This design was run with modified .lib files in place of the original ASAP7 PDK's. Gate delays, capacitances and power were changed (see the excerpt below), so these are not the results of the original ASAP7. The PDK's .lef, .gds and wire RC files are unchanged.

--- config.mk ---
export PLATFORM = asap7
export DESIGN_NAME = reg_write_arbiter
export DESIGN_NICKNAME = d
export VERILOG_FILES = /design/src/rtl/reg_write_arbiter.sv
export SDC_FILE = /design/constraint.sdc
export NUM_CORES = 1
export LEC_CHECK = 0
export BC_NLDM_LIB_FILES = /design/modified/asap7sc7p5t_AO_RVT_FF_nldm_211120.lib /design/modified/asap7sc7p5t_INVBUF_RVT_FF_nldm_220122.lib /design/modified/asap7sc7p5t_OA_RVT_FF_nldm_211120.lib /design/modified/asap7sc7p5t_SIMPLE_RVT_FF_nldm_211120.lib /design/modified/asap7sc7p5t_SEQ_RVT_FF_nldm_220123.lib
export BUFFER_PORTS_ARGS = -buffer_cell BUFx2_ASAP7_75t_R
export CAP_MARGIN = 10
export CORE_ASPECT_RATIO = 1.4
export CORE_MARGIN = 1
export CORE_UTILIZATION = 45
export CORNER = BC
export CTS_BUF_LIST = BUFx4_ASAP7_75t_R BUFx8_ASAP7_75t_R
export DETAILED_ROUTE_END_ITERATION = 16
export GPL_TIMING_DRIVEN = 0
export HOLD_SLACK_MARGIN = 15.0
export PLACE_DENSITY = 0.87
export SKIP_CTS_REPAIR_TIMING = 1
export SYNTH_ARGS = -nofsm -noshare
export SYNTH_HDL_FRONTEND = slang
export SYNTH_SLANG_ARGS = --single-unit
--- constraint.sdc ---
# times in ps, capacitances in fF
create_clock -name iClk -period 270 [get_ports iClk]
set_input_delay 27 -clock iClk [delete_from_list [all_inputs] [get_ports iClk]]
set_output_delay 27 -clock iClk [all_outputs]
set_load 1 [all_outputs]
--- src/rtl/reg_write_arbiter.sv ---
// reg_write_arbiter
//   Round-robin arbiter that lets NREQ requesters share one register. Each
//   grant is a single-cycle write pulse. The clear request beats every write.
//   Optional feature macro: REG_ARB_LOCK_EN. When it is defined, the iLock
//   port and the LOCK state are added. A requester granted with its lock bit
//   set then keeps the grant until that lock bit drops.
//
// Ports
//   iClk      clock, rising edge
//   iRstN     asynchronous active-low reset
//   iReq      [NREQ]           per-requester write request
//   iData     [NREQ*BITWIDTH]  write data, requester i at [i*BITWIDTH +: BITWIDTH]
//   iClr      global clear request
//   iLock     [NREQ]           lock request (only with REG_ARB_LOCK_EN)
//   oGnt      [NREQ]           registered one-hot grant
//   oRegEn    registered write enable to the shared register
//   oRegClr   registered clear to the shared register
//   oRegData  [BITWIDTH]       registered write data
//   oLocked   high while in LOCK (tied 0 without REG_ARB_LOCK_EN)
module reg_write_arbiter #(
  parameter int BITWIDTH = 32,
  parameter int NREQ     = 4
) (
  input  logic                     iClk,
  input  logic                     iRstN,
  input  logic [NREQ-1:0]          iReq,
  input  logic [NREQ*BITWIDTH-1:0] iData,
  input  logic                     iClr,
`ifdef REG_ARB_LOCK_EN
  input  logic [NREQ-1:0]          iLock,
`endif
  output logic [NREQ-1:0]          oGnt,
  output logic                     oRegEn,
  output logic                     oRegClr,
  output logic [BITWIDTH-1:0]      oRegData,
  output logic                     oLocked
);

  localparam int PTR_W = (NREQ > 1) ? $clog2(NREQ) : 1;

`ifdef REG_ARB_LOCK_EN
  typedef enum logic {ST_ARB = 1'b0, ST_LOCK = 1'b1} state_t;
`else
  typedef enum logic {ST_ARB = 1'b0} state_t;
`endif

  state_t                r_state,   w_stateNxt;
  logic [PTR_W-1:0]      r_ptr,     w_ptrNxt;
  logic [NREQ-1:0]       r_gnt,     w_gntNxt;
  logic                  r_en,      w_enNxt;
  logic                  r_clr,     w_clrNxt;
  logic [BITWIDTH-1:0]   r_data,    w_dataNxt;
`ifdef REG_ARB_LOCK_EN
  logic [PTR_W-1:0]      r_lockIdx, w_lockIdxNxt;
`endif

  logic                  w_found;
  logic [PTR_W-1:0]      w_win;
  logic [PTR_W-1:0]      w_cand;

  // (w + 1) mod NREQ
  function automatic logic [PTR_W-1:0] f_nextPtr(input logic [PTR_W-1:0] w);
    if (int'(w) == NREQ - 1) return '0;
    return PTR_W'(int'(w) + 1);
  endfunction

  function automatic logic [BITWIDTH-1:0] f_selData(input logic [PTR_W-1:0] w);
    return iData[int'(w)*BITWIDTH +: BITWIDTH];
  endfunction

  // Upward search from r_ptr with wrap; the first set request wins.
  always_comb begin
    w_found = 1'b0;
    w_win   = '0;
    w_cand  = '0;
    for (int k = 0; k < NREQ; k++) begin
      w_cand = PTR_W'((int'(r_ptr) + k) % NREQ);
      if (!w_found && iReq[w_cand]) begin
        w_found = 1'b1;
        w_win   = w_cand;
      end
    end
  end

  always_comb begin
    w_stateNxt   = r_state;
    w_ptrNxt     = r_ptr;
    w_gntNxt     = '0;
    w_enNxt      = 1'b0;
    w_clrNxt     = 1'b0;
    w_dataNxt    = r_data;
`ifdef REG_ARB_LOCK_EN
    w_lockIdxNxt = r_lockIdx;
`endif
    case (r_state)
`ifdef REG_ARB_LOCK_EN
      ST_LOCK: begin
        if (iClr) begin
          w_clrNxt   = 1'b1;
          w_stateNxt = ST_ARB;
        end else begin
          if (iReq[r_lockIdx]) begin
            w_gntNxt[r_lockIdx] = 1'b1;
            w_enNxt             = 1'b1;
            w_dataNxt           = f_selData(r_lockIdx);
          end
          // Dropping the lock returns to round-robin; a final write (if any)
          // still rotates the pointer past the locked requester.
          if (!iLock[r_lockIdx]) begin
            w_stateNxt = ST_ARB;
            if (iReq[r_lockIdx]) w_ptrNxt = f_nextPtr(r_lockIdx);
          end
        end
      end
`endif
      default: begin
        if (iClr) begin
          w_clrNxt = 1'b1;
        end else if (w_found) begin
          w_gntNxt[w_win] = 1'b1;
          w_enNxt         = 1'b1;
          w_dataNxt       = f_selData(w_win);
          w_ptrNxt        = f_nextPtr(w_win);
`ifdef REG_ARB_LOCK_EN
          if (iLock[w_win]) begin
            w_stateNxt   = ST_LOCK;
            w_lockIdxNxt = w_win;
          end
`endif
        end
      end
    endcase
  end

  always_ff @(posedge iClk or negedge iRstN) begin
    if (!iRstN) begin
      r_state   <= ST_ARB;
      r_ptr     <= '0;
      r_gnt     <= '0;
      r_en      <= 1'b0;
      r_clr     <= 1'b0;
      r_data    <= '0;
`ifdef REG_ARB_LOCK_EN
      r_lockIdx <= '0;
`endif
    end else begin
      r_state   <= w_stateNxt;
      r_ptr     <= w_ptrNxt;
      r_gnt     <= w_gntNxt;
      r_en      <= w_enNxt;
      r_clr     <= w_clrNxt;
      r_data    <= w_dataNxt;
`ifdef REG_ARB_LOCK_EN
      r_lockIdx <= w_lockIdxNxt;
`endif
    end
  end

  assign oGnt     = r_gnt;
  assign oRegEn   = r_en;
  assign oRegClr  = r_clr;
  assign oRegData = r_data;
`ifdef REG_ARB_LOCK_EN
  assign oLocked  = (r_state == ST_LOCK);
`else
  assign oLocked  = 1'b0;
`endif

endmodule

--- asap7_excerpts/config.mk ---
# Some lines of asap7/config.mk
# A value set with ?= is a default, which the design's own settings replace.
export DONT_USE_CELLS          = *x1p*_ASAP7* *xp*_ASAP7*
export DONT_USE_CELLS          += SDF* ICG*
export IO_PLACER_H             ?= M4
export IO_PLACER_V             ?= M5
export MIN_ROUTING_LAYER       ?= M2
export MIN_CLK_ROUTING_LAYER   ?= M4
export MAX_ROUTING_LAYER       ?= M7
--- asap7_excerpts/tech.lef ---
# Some lines of asap7/lef/asap7_tech_1x_201209.lef
LAYER M1
  TYPE ROUTING ;
  DIRECTION VERTICAL ;
  PITCH 0.036 ;
  WIDTH 0.018 ;
END M1
LAYER M2
  TYPE ROUTING ;
  DIRECTION HORIZONTAL ;
  WIDTH 0.018 ;
  PITCH 0.045 0.036 ;
END M2
LAYER M3
  TYPE ROUTING ;
  DIRECTION VERTICAL ;
  PITCH 0.036 ;
  WIDTH 0.018 ;
END M3
LAYER M4
  TYPE ROUTING ;
  DIRECTION HORIZONTAL ;
  PITCH 0.048 ;
  WIDTH 0.024 ;
END M4
LAYER M5
  TYPE ROUTING ;
  DIRECTION VERTICAL ;
  PITCH 0.048 ;
  WIDTH 0.024 ;
END M5
LAYER M6
  TYPE ROUTING ;
  DIRECTION HORIZONTAL ;
  PITCH 0.064 ;
  WIDTH 0.032 ;
END M6
LAYER M7
  TYPE ROUTING ;
  DIRECTION VERTICAL ;
  PITCH 0.064 ;
  WIDTH 0.032 ;
  TYPE ROUTING ;
  DIRECTION VERTICAL ;
END M7
# Some lines of asap7/lef/asap7sc7p5t_28_R_1x_220121a.lef
SITE asap7sc7p5t
  CLASS CORE ;
  SIZE 0.054 BY 0.270 ;
END asap7sc7p5t
--- asap7_excerpts/setRC.tcl ---
# Some lines of asap7/setRC.tcl
# Resistance in kohm and capacitance in fF, per um of wire. Final timing uses extracted values instead.
set_layer_rc -layer M2 -resistance 4.62311E-02 -capacitance 1.84542E-01
set_layer_rc -layer M3 -resistance 3.63251E-02 -capacitance 1.53955E-01
set_layer_rc -layer M4 -resistance 2.03083E-02 -capacitance 1.89434E-01
set_layer_rc -layer M5 -resistance 1.93005E-02 -capacitance 1.71593E-01
set_layer_rc -layer M6 -resistance 1.18619E-02 -capacitance 1.76146E-01
set_layer_rc -layer M7 -resistance 1.25311E-02 -capacitance 1.47030E-01
set_wire_rc -signal -resistance 3.23151E-02 -capacitance 1.73323E-01
set_wire_rc -clock -resistance 5.13971E-02 -capacitance 1.44549E-01
--- asap7_excerpts/modified/cells.lib ---
/* modified .lib (not the original values) */
/* An excerpt, not the whole library; the values are the modified ones that the flow read. It holds,
   for a selection of cell families, the type with the most instances after synthesis of the first
   run. Some cells of the worst setup path after layout of the first run are included. Some of that
   path's arcs have their delay table, with only the index points near the path's slews and loads.
   Of an arc's conditions, only those that set its delay on the path are kept. Further tables are
   examples, with their first few index points only. All files have the units and conditions of the
   first. Other cells, attributes and tables are omitted. */
/* /design/modified/asap7sc7p5t_AO_RVT_FF_nldm_211120.lib (modified) */
library (asap7sc7p5t_AO_RVT_FF_nldm_211120) {
  delay_model : table_lookup;
  capacitive_load_unit (1,ff);
  leakage_power_unit : "1pW";
  time_unit : "1ps";
  voltage_unit : "1V";
  nom_voltage : 0.77;
  lu_table_template (delay_template_7x7_x1) {
    variable_1 : input_net_transition;
    variable_2 : total_output_net_capacitance;
  }
  power_lut_template (power_template_7x7_x1) {
    variable_1 : input_transition_time;
    variable_2 : total_output_net_capacitance;
  }
  cell (AO221x1_ASAP7_75t_R) {
    area : 0.1458;
    leakage_power () {
      value : 36.488;
    }
    pin (Y) {
      direction : output;
      function : "(A1 * A2) + (B1 * B2) + (C)";
      max_capacitance : 46.08;
      timing () {
        related_pin : "A1";
        timing_sense : positive_unate;
        timing_type : combinational;
        cell_rise (delay_template_7x7_x1) {
          index_1 ("5, 10");
          index_2 ("0.72, 1.44");
          values ( \
            "16.9111, 19.0813", \
            "18.0481, 20.2212" \
          );
        }
      }
      internal_power () {
        related_pin : "C";
        when : "(!A1 * !A2 * !B1 * !B2)";
        rise_power (power_template_7x7_x1) {
          index_1 ("5, 10");
          index_2 ("0.72, 1.44");
          values ( \
            "0.0904273, 0.0940495", \
            "0.0877745, 0.0912274" \
          );
        }
      }
    }
    pin (A1) {
      direction : input;
      capacitance : 0.587326;
    }
    pin (A2) {
      direction : input;
      capacitance : 0.549037;
    }
    pin (B1) {
      direction : input;
      capacitance : 0.638887;
    }
    pin (B2) {
      direction : input;
      capacitance : 0.602096;
    }
    pin (C) {
      direction : input;
      capacitance : 0.598541;
    }
  }
}
/* /design/modified/asap7sc7p5t_INVBUF_RVT_FF_nldm_220122.lib (modified) */
library (asap7sc7p5t_INVBUF_RVT_FF_nldm_211120) {
  lu_table_template (delay_template_7x7_x1) {
    variable_1 : input_net_transition;
    variable_2 : total_output_net_capacitance;
  }
  cell (BUFx2_ASAP7_75t_R) {
    area : 0.0729;
    leakage_power () {
      value : 40.0102;
    }
    pin (Y) {
      direction : output;
      function : "A";
      max_capacitance : 92.16;
    }
    pin (A) {
      direction : input;
      capacitance : 0.68668;
    }
  }
  cell (BUFx6f_ASAP7_75t_R) {
    area : 0.1458;
    pin (Y) {
      direction : output;
      function : "A";
      max_capacitance : 184.32;
      timing () {
        related_pin : "A";
        timing_sense : positive_unate;
        timing_type : combinational;
        cell_fall (delay_template_7x7_x1) {
          index_1 ("10, 20, 40, 80");
          index_2 ("5.76, 11.52");
          values ( \
            "17.2317, 20.4067", \
            "20.7974, 23.9142", \
            "25.9785, 29.2399", \
            "33.2733, 36.7808" \
          );
        }
      }
    }
    pin (A) {
      direction : input;
      capacitance : 1.58646;
    }
  }
  cell (INVx1_ASAP7_75t_R) {
    area : 0.04374;
    leakage_power () {
      value : 17.9389;
    }
    pin (Y) {
      direction : output;
      function : "!A";
      max_capacitance : 46.08;
      timing () {
        related_pin : "A";
        timing_sense : negative_unate;
        timing_type : combinational;
        cell_rise (delay_template_7x7_x1) {
          index_1 ("5, 10");
          index_2 ("0.72, 1.44, 2.88");
          values ( \
            "4.58177, 6.32393, 9.73535", \
            "5.88563, 7.80744, 11.2035" \
          );
        }
      }
    }
    pin (A) {
      direction : input;
      capacitance : 0.64953;
    }
  }
}
/* /design/modified/asap7sc7p5t_OA_RVT_FF_nldm_211120.lib (modified) */
library (asap7sc7p5t_OA_RVT_FF_nldm_211120) {
  lu_table_template (delay_template_7x7_x1) {
    variable_1 : input_net_transition;
    variable_2 : total_output_net_capacitance;
  }
  power_lut_template (power_template_7x7_x1) {
    variable_1 : input_transition_time;
    variable_2 : total_output_net_capacitance;
  }
  cell (OA211x2_ASAP7_75t_R) {
    area : 0.11664;
    leakage_power () {
      value : 68.1194;
    }
    pin (Y) {
      direction : output;
      function : "(A1 * B * C) + (A2 * B * C)";
      max_capacitance : 92.16;
      timing () {
        related_pin : "A2";
        timing_sense : positive_unate;
        timing_type : combinational;
        cell_rise (delay_template_7x7_x1) {
          index_1 ("5, 10, 20");
          index_2 ("1.44, 2.88, 5.76");
          values ( \
            "30.0686, 34.6878, 42.2682", \
            "31.9795, 36.5282, 44.1268", \
            "36.483, 41.0009, 48.546" \
          );
        }
      }
      timing () {
        related_pin : "B";
        timing_sense : positive_unate;
        timing_type : combinational;
        when : "(A1 * !A2 * C)";
        cell_rise (delay_template_7x7_x1) {
          index_1 ("10, 20");
          index_2 ("2.88, 5.76, 11.52, 23.04");
          values ( \
            "37.9652, 45.5635, 58.8087, 83.5062", \
            "41.3608, 48.9528, 62.1717, 86.8673" \
          );
        }
      }
      internal_power () {
        related_pin : "C";
        when : "(!A1 * A2 * B)";
        rise_power (power_template_7x7_x1) {
          index_1 ("5, 10, 20");
          index_2 ("1.44, 2.88, 5.76");
          values ( \
            "0.229777, 0.235784, 0.24503", \
            "0.227647, 0.23345, 0.242775", \
            "0.225002, 0.229905, 0.232764" \
          );
        }
      }
    }
    pin (A1) {
      direction : input;
      capacitance : 0.600694;
    }
    pin (A2) {
      direction : input;
      capacitance : 0.633165;
    }
    pin (B) {
      direction : input;
      capacitance : 0.485089;
    }
    pin (C) {
      direction : input;
      capacitance : 0.49646;
    }
  }
  cell (OA31x2_ASAP7_75t_R) {
    area : 0.2187;
    pin (Y) {
      direction : output;
      function : "(A1 * B1) + (A2 * B1) + (A3 * B1)";
      max_capacitance : 92.16;
      timing () {
        related_pin : "A3";
        timing_sense : positive_unate;
        timing_type : combinational;
        cell_rise (delay_template_7x7_x1) {
          index_1 ("10, 20");
          index_2 ("1.44, 2.88");
          values ( \
            "31.2266, 35.5255", \
            "35.7093, 39.9844" \
          );
        }
      }
    }
    pin (A1) {
      direction : input;
      capacitance : 1.08431;
    }
    pin (A2) {
      direction : input;
      capacitance : 1.08909;
    }
    pin (A3) {
      direction : input;
      capacitance : 1.28615;
    }
    pin (B1) {
      direction : input;
      capacitance : 0.617342;
    }
  }
}
/* /design/modified/asap7sc7p5t_SIMPLE_RVT_FF_nldm_211120.lib (modified) */
library (asap7sc7p5t_SIMPLE_RVT_FF_nldm_250407) {
  lu_table_template (delay_template_7x7) {
    variable_1 : input_net_transition;
    variable_2 : total_output_net_capacitance;
  }
  cell (AND3x1_ASAP7_75t_R) {
    area : 0.08748;
    cell_leakage_power : 31.5963;
    leakage_power () {
      value : 31.5963;
    }
    pin (Y) {
      direction : output;
      function : "(A * B * C)";
      max_capacitance : 46.08;
      timing () {
        related_pin : "A";
        timing_sense : positive_unate;
        timing_type : combinational;
        cell_rise (delay_template_7x7) {
          index_1 ("5, 10");
          index_2 ("0.72, 1.44");
          values ( \
            "22.6085, 26.283", \
            "24.4109, 28.0649" \
          );
        }
      }
    }
    pin (A) {
      direction : input;
      capacitance : 0.77092;
    }
    pin (B) {
      direction : input;
      capacitance : 0.722687;
    }
    pin (C) {
      direction : input;
      capacitance : 0.761592;
    }
  }
  cell (NAND2x1_ASAP7_75t_R) {
    area : 0.08748;
    cell_leakage_power : 42.3532;
    leakage_power () {
      value : 42.3532;
    }
    pin (Y) {
      direction : output;
      function : "(!A) + (!B)";
      max_capacitance : 46.08;
    }
    pin (A) {
      direction : input;
      capacitance : 1.18688;
    }
    pin (B) {
      direction : input;
      capacitance : 1.1886;
    }
  }
  cell (NAND2x2_ASAP7_75t_R) {
    area : 0.1458;
    pin (Y) {
      direction : output;
      function : "(!A) + (!B)";
      max_capacitance : 92.16;
      timing () {
        related_pin : "B";
        timing_sense : negative_unate;
        timing_type : combinational;
        cell_rise (delay_template_7x7) {
          index_1 ("5, 10, 20");
          index_2 ("1.44, 2.88, 5.76");
          values ( \
            "7.23051, 9.62444, 14.1737", \
            "9.03219, 11.4478, 16.0187", \
            "11.5941, 14.7799, 19.8565" \
          );
        }
      }
    }
    pin (A) {
      direction : input;
      capacitance : 2.309;
    }
    pin (B) {
      direction : input;
      capacitance : 2.44394;
    }
  }
  cell (NOR2x1_ASAP7_75t_R) {
    area : 0.08748;
    cell_leakage_power : 42.2031;
    leakage_power () {
      value : 42.2031;
    }
    pin (Y) {
      direction : output;
      function : "(!A * !B)";
      max_capacitance : 46.08;
      timing () {
        related_pin : "A";
        timing_sense : negative_unate;
        timing_type : combinational;
        cell_rise (delay_template_7x7) {
          index_1 ("5, 10, 20");
          index_2 ("0.72, 1.44");
          values ( \
            "8.64918, 11.0573", \
            "10.2028, 12.6877", \
            "12.2043, 15.167" \
          );
        }
      }
    }
    pin (A) {
      direction : input;
      capacitance : 1.24196;
    }
    pin (B) {
      direction : input;
      capacitance : 1.25878;
    }
  }
  cell (OR2x2_ASAP7_75t_R) {
    area : 0.08748;
    cell_leakage_power : 64.0794;
    leakage_power () {
      value : 64.0794;
    }
    pin (Y) {
      direction : output;
      function : "(A) + (B)";
      max_capacitance : 92.16;
      timing () {
        related_pin : "A";
        timing_sense : positive_unate;
        timing_type : combinational;
        cell_rise (delay_template_7x7) {
          index_1 ("5, 10");
          index_2 ("1.44, 2.88");
          values ( \
            "13.8552, 16.1398", \
            "15.3691, 17.6478" \
          );
        }
      }
    }
    pin (A) {
      direction : input;
      capacitance : 0.574119;
    }
    pin (B) {
      direction : input;
      capacitance : 0.572042;
    }
  }
  cell (TIEHIx1_ASAP7_75t_R) {
    area : 0.04374;
    cell_leakage_power : 0.847549;
    leakage_power () {
      value : 0.847549;
    }
    pin (H) {
      direction : output;
      function : "1";
    }
  }
}
/* /design/modified/asap7sc7p5t_SEQ_RVT_FF_nldm_220123.lib (modified) */
library (asap7sc7p5t_SEQ_RVT_FF_nldm_220123) {
  lu_table_template (delay_template_7x7) {
    variable_1 : input_net_transition;
    variable_2 : total_output_net_capacitance;
  }
  power_lut_template (passive_power_template_7x1) {
    variable_1 : input_transition_time;
  }
  cell (DFFASRHQNx1_ASAP7_75t_R) {
    area : 0.37908;
    leakage_power () {
      value : 146.817;
    }
    pin (QN) {
      direction : output;
      function : "IQN";
      max_capacitance : 46.08;
      timing () {
        related_pin : "CLK";
        timing_sense : non_unate;
        timing_type : rising_edge;
        cell_fall (delay_template_7x7) {
          index_1 ("20, 40, 80");
          index_2 ("1.44, 2.88");
          values ( \
            "70.7428, 80.7366", \
            "77.2947, 87.274", \
            "85.9977, 95.9826" \
          );
        }
      }
    }
    pin (CLK) {
      direction : input;
      capacitance : 0.593719;
      internal_power () {
        when : "(!D * !RESETN * !SETN * !QN)";
        rise_power (passive_power_template_7x1) {
          index_1 ("5, 10, 20");
          values ( \
            "0.291015, 0.286804, 0.282726" \
          );
        }
      }
    }
    pin (D) {
      direction : input;
      capacitance : 0.735646;
    }
    pin (RESETN) {
      direction : input;
      capacitance : 0.947433;
    }
    pin (SETN) {
      direction : input;
      capacitance : 1.37406;
    }
    ff (IQN,IQNN) {
      clear : "!SETN";
      clocked_on : "CLK";
      next_state : "!D";
      preset : "!RESETN";
    }
  }
}
The following results are with the modified .lib, not the original.
[The excerpt's cells in the synthesized netlist of the first run]
Cells by type
  OA211x2: number 68, area of all instances 7.932 µm²
  INVx1: number 45, area of all instances 1.968 µm²
  DFFASRHQNx1: number 40, area of all instances 15.163 µm²
  BUFx2: number 31, area of all instances 2.260 µm²
  AO221x1: number 26, area of all instances 3.791 µm²
  NAND2x1: number 10, area of all instances 0.875 µm²
  AND3x1: number 8, area of all instances 0.700 µm²
  OA31x2: number 7, area of all instances 1.531 µm²
  BUFx6f: number 5, area of all instances 0.729 µm²
  NOR2x1: number 2, area of all instances 0.175 µm²
  NAND2x2: number 1, area of all instances 0.146 µm²
  OR2x2: number 1, area of all instances 0.087 µm²
  TIEHIx1: number 1, area of all instances 0.044 µm²
  other types (12): number 90, area of all instances 10.119 µm²
  all cells: number 335, area of all instances 45.519 µm²

[Worst setup path after layout of the first run, arc by arc]
With extracted wires. A load is pins plus wire; the timer also models wire resistance, so a delay can differ from the table's value at that load.
Launch
  path type: flip-flop to flip-flop
  clock arrival at the launching flip-flop: 49.2 ps
Arcs
  DFFASRHQNx1: pins CLK -> QN, transitions rise -> fall, input wire delay 0.0 ps, slew at the input 20.2 ps, load 1.73 fF, cell delay 72.8 ps
  BUFx6f: pins A -> Y, transitions fall -> fall, input wire delay 0.2 ps, slew at the input 33.1 ps, load 8.38 fF, cell delay 25.1 ps
  NAND2x2: pins B -> Y, transitions fall -> rise, input wire delay 1.4 ps, slew at the input 14.6 ps, load 2.06 fF, cell delay 11.3 ps
  OA211x2: pins B -> Y, transitions rise -> rise, input wire delay 0.2 ps, slew at the input 14.1 ps, load 7.36 fF, cell delay 50.2 ps
  BUFx6f: pins A -> Y, transitions rise -> rise, input wire delay 0.8 ps, slew at the input 45.0 ps, load 7.87 fF, cell delay 25.1 ps
  OA211x2: pins A2 -> Y, transitions rise -> rise, input wire delay 0.3 ps, slew at the input 14.9 ps, load 1.13 fF, cell delay 33.2 ps
  OA21x2: pins A2 -> Y, transitions rise -> rise, input wire delay 0.1 ps, slew at the input 15.0 ps, load 1.42 fF, cell delay 28.4 ps
  OA31x2: pins A3 -> Y, transitions rise -> rise, input wire delay 0.1 ps, slew at the input 14.4 ps, load 0.82 fF, cell delay 31.3 ps
End of the path
  data arrival time: 329.8 ps
  required time: 301.0 ps
  setup slack: -28.8 ps

The following results are with the modified .lib, not the original.
==> impl_metrics.yaml, run 1 <==
power:
  power.net_switching_mw: 0.3643
  p_int_mw: 0.6005
  share_of_total_power_in_combinational_logic_pct: 60.6
  power-per-cell-area_nw_per_um2: 13970
  total_power_mw: 0.9648
  p_seq_share_pct: 25.4
  power.share.switching_pct: 37.76
  irDropWorstVdd_v: 0.005625
  power.leakage_nw: 18.93
  power.clock.fraction_pct: 14.0
yosys:
  synth.most_common_cell: "OA211x2_ASAP7_75t_R"
  synth_common_cells: "OA211x2_ASAP7_75t_R, INVx1_ASAP7_75t_R, DFFASRHQNx1_ASAP7_75t_R"
  synth_top_cells_by_area: "DFFASRHQNx1_ASAP7_75t_R, OA211x2_ASAP7_75t_R, AO221x1_ASAP7_75t_R"
  postSynthCellCount: 335
  postSynthRegisterBits: 40
  syn_area_um2: 45.52
  unique_masters_post_synth: 25
  ys_warn_count: 1
  synth_top_area_cell: "DFFASRHQNx1_ASAP7_75t_R"
  area_share_of_the_leading_cell_type_in_the_synthesized_netlist_pct: 33.31
  async_reset_ff_share_pct: 100.0
  synthFlopType: "DFFASRHQNx1_ASAP7_75t_R"
  yosysSeqAreaShare_pct: 33.31
  synth.avg_cell_area_um2: 0.1359
timing:
  worst_hold_slack_ps: 19.12
  max_clock_freq_ghz: 3.347
  hold_viol_final: 0
  setup-tns-final_ps: -820.1
  timing_max_transition_violations_final: 0
  rsz0062_at_grt: "true"
  skew_ps: 3.005
  slew_headroom_pct: 71.03
  fin_crit_ps: 298.8
  worstMarginPinSlew_ps: 92.70
  final_min_period_over_clock_period_pct: 110.7
  final_critical_path_setup_slack_ps: -28.81
  report.final.setup_viol: 32
floorplanning:
  floorplan.die_area_um2: 146.0
  fp.dieH_um: 13.90
  std_cell_rows: 43
  core_footprint_um2: 97.80
  boundaryPins: 174
  die_width_um: 10.50
  initial_utilization_pct: 46.54
worst_setup_path:
  critical-path-slowest-cell: "DFFASRHQNx1_ASAP7_75t_R"
  path_cells: "BUFx6f -> NAND2x2 -> OA211x2 -> BUFx6f -> OA211x2 -> OA21x2 -> OA31x2"
  end_kind: "flip-flop"
  worst_path_largest_cell_delay_ps: 73
  arrival_time_of_data_at_the_critical_path_endpoint_ps: 330
  critPathKind: "flip-flop to flip-flop"
  worstPathMaxFanout: 10
  required_ps: 301
  worst_path_buffer_plus_inverter_count: 2
  worst_r2r_startpoint: "r_ptr[0]$_DFFE_PN0P_"
  timing.rr.end: "oRegData[27]$_DFFE_PN0P_"
  cp-start-kind: "flip-flop"
  crit_family: "compound AO/OA/AOI/OAI gates"
  ff2ff_path_depth: 7
  reg2reg_slack_ps: -29
clock_tree:
  clockBufferDepth: 2
  path_clk_slew_ps: 21
  cts_root_buf: "BUFx4_ASAP7_75t_R"
  numCtsBuffers: 5
  htree_num_levels: 2
  clkSinkCount: 40
  latest_clock_arrival_within_the_worst_skew_pair_ps: 50
  cts_tree: "built"
placed_design:
  portBuffers: 170
  dpl_cell_area_um2: 62.18
  place_congestion: 0.5452
  half_perimeter_wire_length_of_the_detailed_placement_result_um: 1061
finish:
  area_delta_synth_final_pct: 51.70
  postLayoutCellArea_um2: 69.05
  n_antenna_cell: 0
  drive_gt1_share_pct: 69.57
  layout.filler_cells: 467
  finish.net_count: 765
detailed_routing:
  wirelength_um: 1460
  route.detailed.wl_per_inst_um: 2.036
  detail-route-antenna-nets: 0
  route.detailed.vias_per_inst: 6.801
  drt_drc_violations_left: 0
  num_vias: 4876
  drt_iter0_drc: 152
  detail_route.first_pass.iterations: 4
hold_path:
  min_path_cells: 4
  min-delay-path-class: "input port to flip-flop"
  holdPathEnd: "oGnt[1]$_DFF_PN0_"
  worstHoldStart: "iReq[0]"
job:
  cap_violations: 0
global_route:
  grt_total_ovfl: 0
  pin_count_of_the_biggest_net_entering_global_routing: 41
  first_global_vias: 4297
  globalRouteTotalUtil_pct: 10.75
  first_pass_grt_wire_length_um: 2029
run_status:
  violations: "negative setup slack"
  status: "finished, violations left"
[registers in the layout, indices dropped and copies added, names as in the netlist]
name and cells:
oRegData 32, oRegClr 1, r_ptr 2, oGnt 4, oRegEn 1
[worst min-delay path, cell delays in order]
cell	delay (ps)
BUFx6f_ASAP7_75t_R	13
AO21x1_ASAP7_75t_R	11
AOI21x1_ASAP7_75t_R	14
AND2x2_ASAP7_75t_R	25
[how the worst max path moves through the flow]
stage               slack (ps)                  from  cells past startpoint                  endpoint
global placement           -27  r_ptr[0]$_DFFE_PN0P_                      7   oRegData[8]$_DFFE_PN0P_
detailed placement         -30  r_ptr[0]$_DFFE_PN0P_                      7  oRegData[10]$_DFFE_PN0P_
floorplan                  -15  r_ptr[0]$_DFFE_PN0P_                      7   oRegData[0]$_DFFE_PN0P_
global route               -37  r_ptr[0]$_DFFE_PN0P_                      7   oRegData[2]$_DFFE_PN0P_
CTS                        -33  r_ptr[1]$_DFFE_PN0P_                      6   oRegData[2]$_DFFE_PN0P_
finish                     -29  r_ptr[0]$_DFFE_PN0P_                      7  oRegData[27]$_DFFE_PN0P_
[stage by stage]
step	utilization [%]	setup slack, ps	std cells
3_3_place_gp	63.58	-26.61	630
3_5_place_dp	63.58	-30.25	630
2_1_floorplan	-	-14.64	374
4_1_cts	64.25	-33.40	638
6_report	70.60	-28.81	717
5_1_grt	70.60	-37.07	717
[metal layers]
layer / up-vias / routed length, um / global-route usage (%)
M7: - / 0 / 0
M6: 0 / 0 / 0
M5: 0 / 131 / 6.079
M4: 108 / 167 / 2.997
M3: 438 / 726 / 21.74
M2: 2517 / 434 / 21.85
M1: 1813 / - / -
[kinds of logic after synthesis]
logic type      synth area share, %
other cells                  0.1922
simple gates                  5.317
buf+inv                       11.53
flops                         33.31
compound gates                49.65
[area by class of cell]
type | instances | area, um2 | area share, %
buffer | 38 | 3.499 | 5.068
sequential | 40 | 15.16 | 21.96
tap | 86 | 2.508 | 3.632
clock buffer | 5 | 0.5103 | 0.7390
inverter | 45 | 1.983 | 2.872
clock inverter | 3 | 0.1458 | 0.2111
multi-input combinational | 209 | 25.09 | 36.34
timing repair buffer | 250 | 18.36 | 26.58
tie | 41 | 1.793 | 2.597
[power by group through the flow]
stage	combinational, mW	clock, mW	sequential, mW
CTS	0.533	0.138	0.245
detailed placement	0.533	0	0.250
global route	0.605	0.144	0.247
floorplan	0.382	0	0.247
global placement	0.526	0	0.250
finish	0.585	0.135	0.245
[layout by cell type, fill, tap and decap left out, types with 4 or more instances in the layout]
cell type and instances:
AND2x2_ASAP7_75t_R 4, AND3x1_ASAP7_75t_R 8, AO21x1_ASAP7_75t_R 14, AO221x1_ASAP7_75t_R 25, BUFx2_ASAP7_75t_R 271, BUFx3_ASAP7_75t_R 8
BUFx4_ASAP7_75t_R 5, BUFx6f_ASAP7_75t_R 7, DFFASRHQNx1_ASAP7_75t_R 40, INVx1_ASAP7_75t_R 46, NAND2x1_ASAP7_75t_R 9, OA211x2_ASAP7_75t_R 68
OA21x2_ASAP7_75t_R 36, OA22x2_ASAP7_75t_R 25, OA31x2_ASAP7_75t_R 7, TIEHIx1_ASAP7_75t_R 40
Power figures use the tool's default switching activity.
==> run 2, diff against run 1 <==
--- a/config.mk
+++ b/config.mk
@@ -5,18 +5,19 @@
 export SDC_FILE = /design/constraint.sdc
 export NUM_CORES = 1
 export LEC_CHECK = 0
+export ABC_AREA = 1
 export BC_NLDM_LIB_FILES = /design/modified/asap7sc7p5t_AO_RVT_FF_nldm_211120.lib /design/modified/asap7sc7p5t_INVBUF_RVT_FF_nldm_220122.lib /design/modified/asap7sc7p5t_OA_RVT_FF_nldm_211120.lib /design/modified/asap7sc7p5t_SIMPLE_RVT_FF_nldm_211120.lib /design/modified/asap7sc7p5t_SEQ_RVT_FF_nldm_220123.lib
 export BUFFER_PORTS_ARGS = -buffer_cell BUFx2_ASAP7_75t_R
 export CAP_MARGIN = 10
 export CORE_ASPECT_RATIO = 1.4
 export CORE_MARGIN = 1
-export CORE_UTILIZATION = 45
+export CORE_UTILIZATION = 47
 export CORNER = BC
 export CTS_BUF_LIST = BUFx4_ASAP7_75t_R BUFx8_ASAP7_75t_R
 export DETAILED_ROUTE_END_ITERATION = 16
 export GPL_TIMING_DRIVEN = 0
 export HOLD_SLACK_MARGIN = 15.0
-export PLACE_DENSITY = 0.87
+export PLACE_DENSITY = 0.82
 export SKIP_CTS_REPAIR_TIMING = 1
 export SYNTH_ARGS = -nofsm -noshare
 export SYNTH_HDL_FRONTEND = slang
The following results are with the modified .lib, not the original.
==> impl_metrics.yaml, run 2 <==
run_status:
  status: "finished, violations left"
  violations: "negative hold slack, negative setup slack"
detailed_routing:
  route.detailed.wl_per_inst_um: 1.877
  detail_route.first_pass.iterations: 4
  drt_drc_violations_left: 0
  drt_iter0_drc: 52
  wirelength_um: 1851
  num_vias: 5811
  route.detailed.vias_per_inst: 5.894
  detail-route-antenna-nets: 0
worst_setup_path:
  worst_path_buffer_plus_inverter_count: 4
  reg2reg_slack_ps: -60
  path_cells: "BUFx3 -> BUFx6f -> NAND2x2 -> NAND2x2 -> INVx2 -> AOI21x1 -> OR2x2 -> AOI21x1 -> BUFx3 -> NAND2x1 -> NAND2x1 -> AOI21x1 -> AOI21x1"
  worst_path_largest_cell_delay_ps: 67
  cp-start-kind: "flip-flop"
  critPathKind: "flip-flop to flip-flop"
  critical-path-slowest-cell: "DFFASRHQNx1_ASAP7_75t_R"
  crit_top_cell: "AOI21x1_ASAP7_75t_R"
  end_kind: "flip-flop"
  crit_family: "buffers and inverters"
  arrival_time_of_data_at_the_critical_path_endpoint_ps: 360
  worstPathMaxFanout: 10
  required_ps: 300
yosys:
  syn_area_um2: 56.63
  synth_common_cells: "NAND2x1_ASAP7_75t_R, AOI21x1_ASAP7_75t_R, INVx1_ASAP7_75t_R"
  ys_warn_count: 1
  async_reset_ff_share_pct: 100.0
  synth.avg_cell_area_um2: 0.1158
  synth_top_cells_by_area: "DFFASRHQNx1_ASAP7_75t_R, NAND2x1_ASAP7_75t_R, AOI21x1_ASAP7_75t_R"
  synth_top_area_cell: "DFFASRHQNx1_ASAP7_75t_R"
  postSynthCellCount: 489
  unique_masters_post_synth: 22
  synth.most_common_cell: "NAND2x1_ASAP7_75t_R"
  synthFlopType: "DFFASRHQNx1_ASAP7_75t_R"
  postSynthRegisterBits: 40
  yosysSeqAreaShare_pct: 26.78
  area_share_of_the_leading_cell_type_in_the_synthesized_netlist_pct: 26.78
floorplanning:
  fp.dieH_um: 14.99
  core_footprint_um2: 117.2
  boundaryPins: 174
  die_width_um: 11.28
  floorplan.die_area_um2: 169.0
  std_cell_rows: 47
  initial_utilization_pct: 48.33
clock_tree:
  path_clk_slew_ps: 22
  cts_tree: "built"
  latest_clock_arrival_within_the_worst_skew_pair_ps: 51
  htree_num_levels: 2
  cts_root_buf: "BUFx4_ASAP7_75t_R"
  clkSinkCount: 40
  numCtsBuffers: 5
  clockBufferDepth: 2
timing:
  final_min_period_over_clock_period_pct: 122.2
  slew_headroom_pct: 66.25
  rsz0062_at_grt: "true"
  report.final.setup_viol: 39
  worstMarginPinSlew_ps: 108.0
  fin_crit_ps: 329.9
  worst_hold_slack_ps: -0.6443
  hold_viol_final: 4
  timing_max_transition_violations_final: 0
  final_critical_path_setup_slack_ps: -59.93
  skew_ps: 3.617
  max_clock_freq_ghz: 3.031
placed_design:
  cell_count_after_placement: 794
  portBuffers: 172
  half_perimeter_wire_length_of_the_detailed_placement_result_um: 1240
  place_congestion: 0.5423
global_route:
  pin_count_of_the_biggest_net_entering_global_routing: 41
  first_global_vias: 5005
  first_pass_grt_wire_length_um: 2344
  globalRouteTotalUtil_pct: 10.96
  grt_total_ovfl: 0
finish:
  final-seq-area_um2: 15.16
  layout.cells.most_common_list: "BUFx2_ASAP7_75t_R, NAND2x1_ASAP7_75t_R, AOI21x1_ASAP7_75t_R"
  n_antenna_cell: 0
  layout.cells.most_common: "BUFx2_ASAP7_75t_R"
  drive_gt1_share_pct: 46.64
  layout.filler_cells: 541
  final-instance-count-excl-fill: 986
  multi_input_comb_area_um2: 35.18
  finish.net_count: 1027
  largest_register_ffs: 32
  area_delta_synth_final_pct: 57.52
  postLayoutCoreUtil_pct: 76.12
power:
  power-per-cell-area_nw_per_um2: 36640
  power.leakage_nw: 25.74
  irDropWorstVdd_v: 0.01705
job:
  cap_violations: 0
hold_path:
  min-delay-path-class: "input port to flip-flop"
[run 2: cell count changes after synthesis, moves of 13 or more]
cell | before | now
NAND2x1_ASAP7_75t_R | 10 | 154
AO221x1_ASAP7_75t_R | 26 | 0
AOI21x1_ASAP7_75t_R | 1 | 98
NOR2x1_ASAP7_75t_R | 2 | 45
BUFx2_ASAP7_75t_R | 31 | 15
OA22x2_ASAP7_75t_R | 25 | 0
AOI211x1_ASAP7_75t_R | 0 | 13
OA21x2_ASAP7_75t_R | 36 | 1
INVx1_ASAP7_75t_R | 45 | 80
OA211x2_ASAP7_75t_R | 68 | 0
[run 2: cell type report]
type | count | share of cell area, %
clock inverters | 2 | 0.1308
inverters | 83 | 4.217
repair buffers | 357 | 29.57
well taps | 94 | 3.073
clock buffers | 5 | 0.5721
plain buffers | 29 | 3.988
multi-input cells | 335 | 39.44
flip-flops and latches | 40 | 17.00
tie cells | 41 | 2.010
[run 2: path summary, 6_finish.rpt]
path	cells past startpoint	end	start
setup / recovery	13	oRegData[20]$_DFFE_PN0P_	r_ptr[0]$_DFFE_PN0P_
hold / removal	5	oRegData[6]$_DFFE_PN0P_	iData[102]
setup reg to reg	13	oRegData[20]$_DFFE_PN0P_	r_ptr[0]$_DFFE_PN0P_
hold reg to reg	3	oRegData[23]$_DFFE_PN0P_	oRegData[23]$_DFFE_PN0P_
max in group asynchronous	6	oRegData[10]$_DFFE_PN0P_	iRstN
min in group asynchronous	5	r_ptr[1]$_DFFE_PN0P_	iRstN
[run 2: kinds of logic (layout without fill, tap and decap cells)]
logic type | after synthesis | in the layout | synth area share, %
compound gates | 127 | 127 | 29.17
simple gates | 208 | 208 | 32.65
flops | 40 | 40 | 26.78
buf+inv | 112 | 476 | 11.25
other cells | 2 | 41 | 0.1545
[run 2: report_power, final]
group / internal (mW) / switching (mW) / total, mW
sequential: 0.341 / 0.0316 / 0.373
clock: 0.0552 / 0.0813 / 0.137
combinational: 0.992 / 1.77 / 2.76
total: 1.39 / 1.88 / 3.27
[run 2: layer usage]
metal  routed length (um)  part of all wire, %  vias up  global-route usage, %
M7                      0                    0        -                      0
M6                      0                    0        0                      0
M5                    154                  8.3        0                  5.552
M4                    176                  9.5      131                  3.107
M3                   1006                   54      421                  23.25
M2                    514                   28     2989                  21.29
M1                      -                    -     2270                      -
[run 2: worst reg2reg max path, stage delays in order (launching register included)]
cell	delay [ps]
DFFASRHQNx1_ASAP7_75t_R	67
BUFx3_ASAP7_75t_R	25
BUFx6f_ASAP7_75t_R	23
NAND2x2_ASAP7_75t_R	20
NAND2x2_ASAP7_75t_R	15
INVx2_ASAP7_75t_R	8
AOI21x1_ASAP7_75t_R	15
OR2x2_ASAP7_75t_R	23
AOI21x1_ASAP7_75t_R	23
BUFx3_ASAP7_75t_R	39
NAND2x1_ASAP7_75t_R	16
NAND2x1_ASAP7_75t_R	17
AOI21x1_ASAP7_75t_R	9
AOI21x1_ASAP7_75t_R	10
[run 2: metrics by stage]
| step | setup WS [ps] | total power, mW | setup TNS, ps | hold slack (ps) | instance area (um2) |
|---|---|---|---|---|---|
| 6_report | -59.93 | 3.269 | -2021 | -0.6443 | 89.20 |
| 5_1_grt | -65.90 | 3.374 | -2300 | -2.052 | 89.20 |
| 4_1_cts | -80.11 | 3.039 | -2795 | -25.11 | 74.81 |
| 3_5_place_dp | -74.95 | 2.901 | -2608 | 34.73 | 74.18 |
| 3_3_place_gp | -68.46 | 2.868 | -2383 | 34.61 | 74.18 |
| 2_1_floorplan | -48.55 | 2.472 | -1701 | 0.2922 | 58.90 |
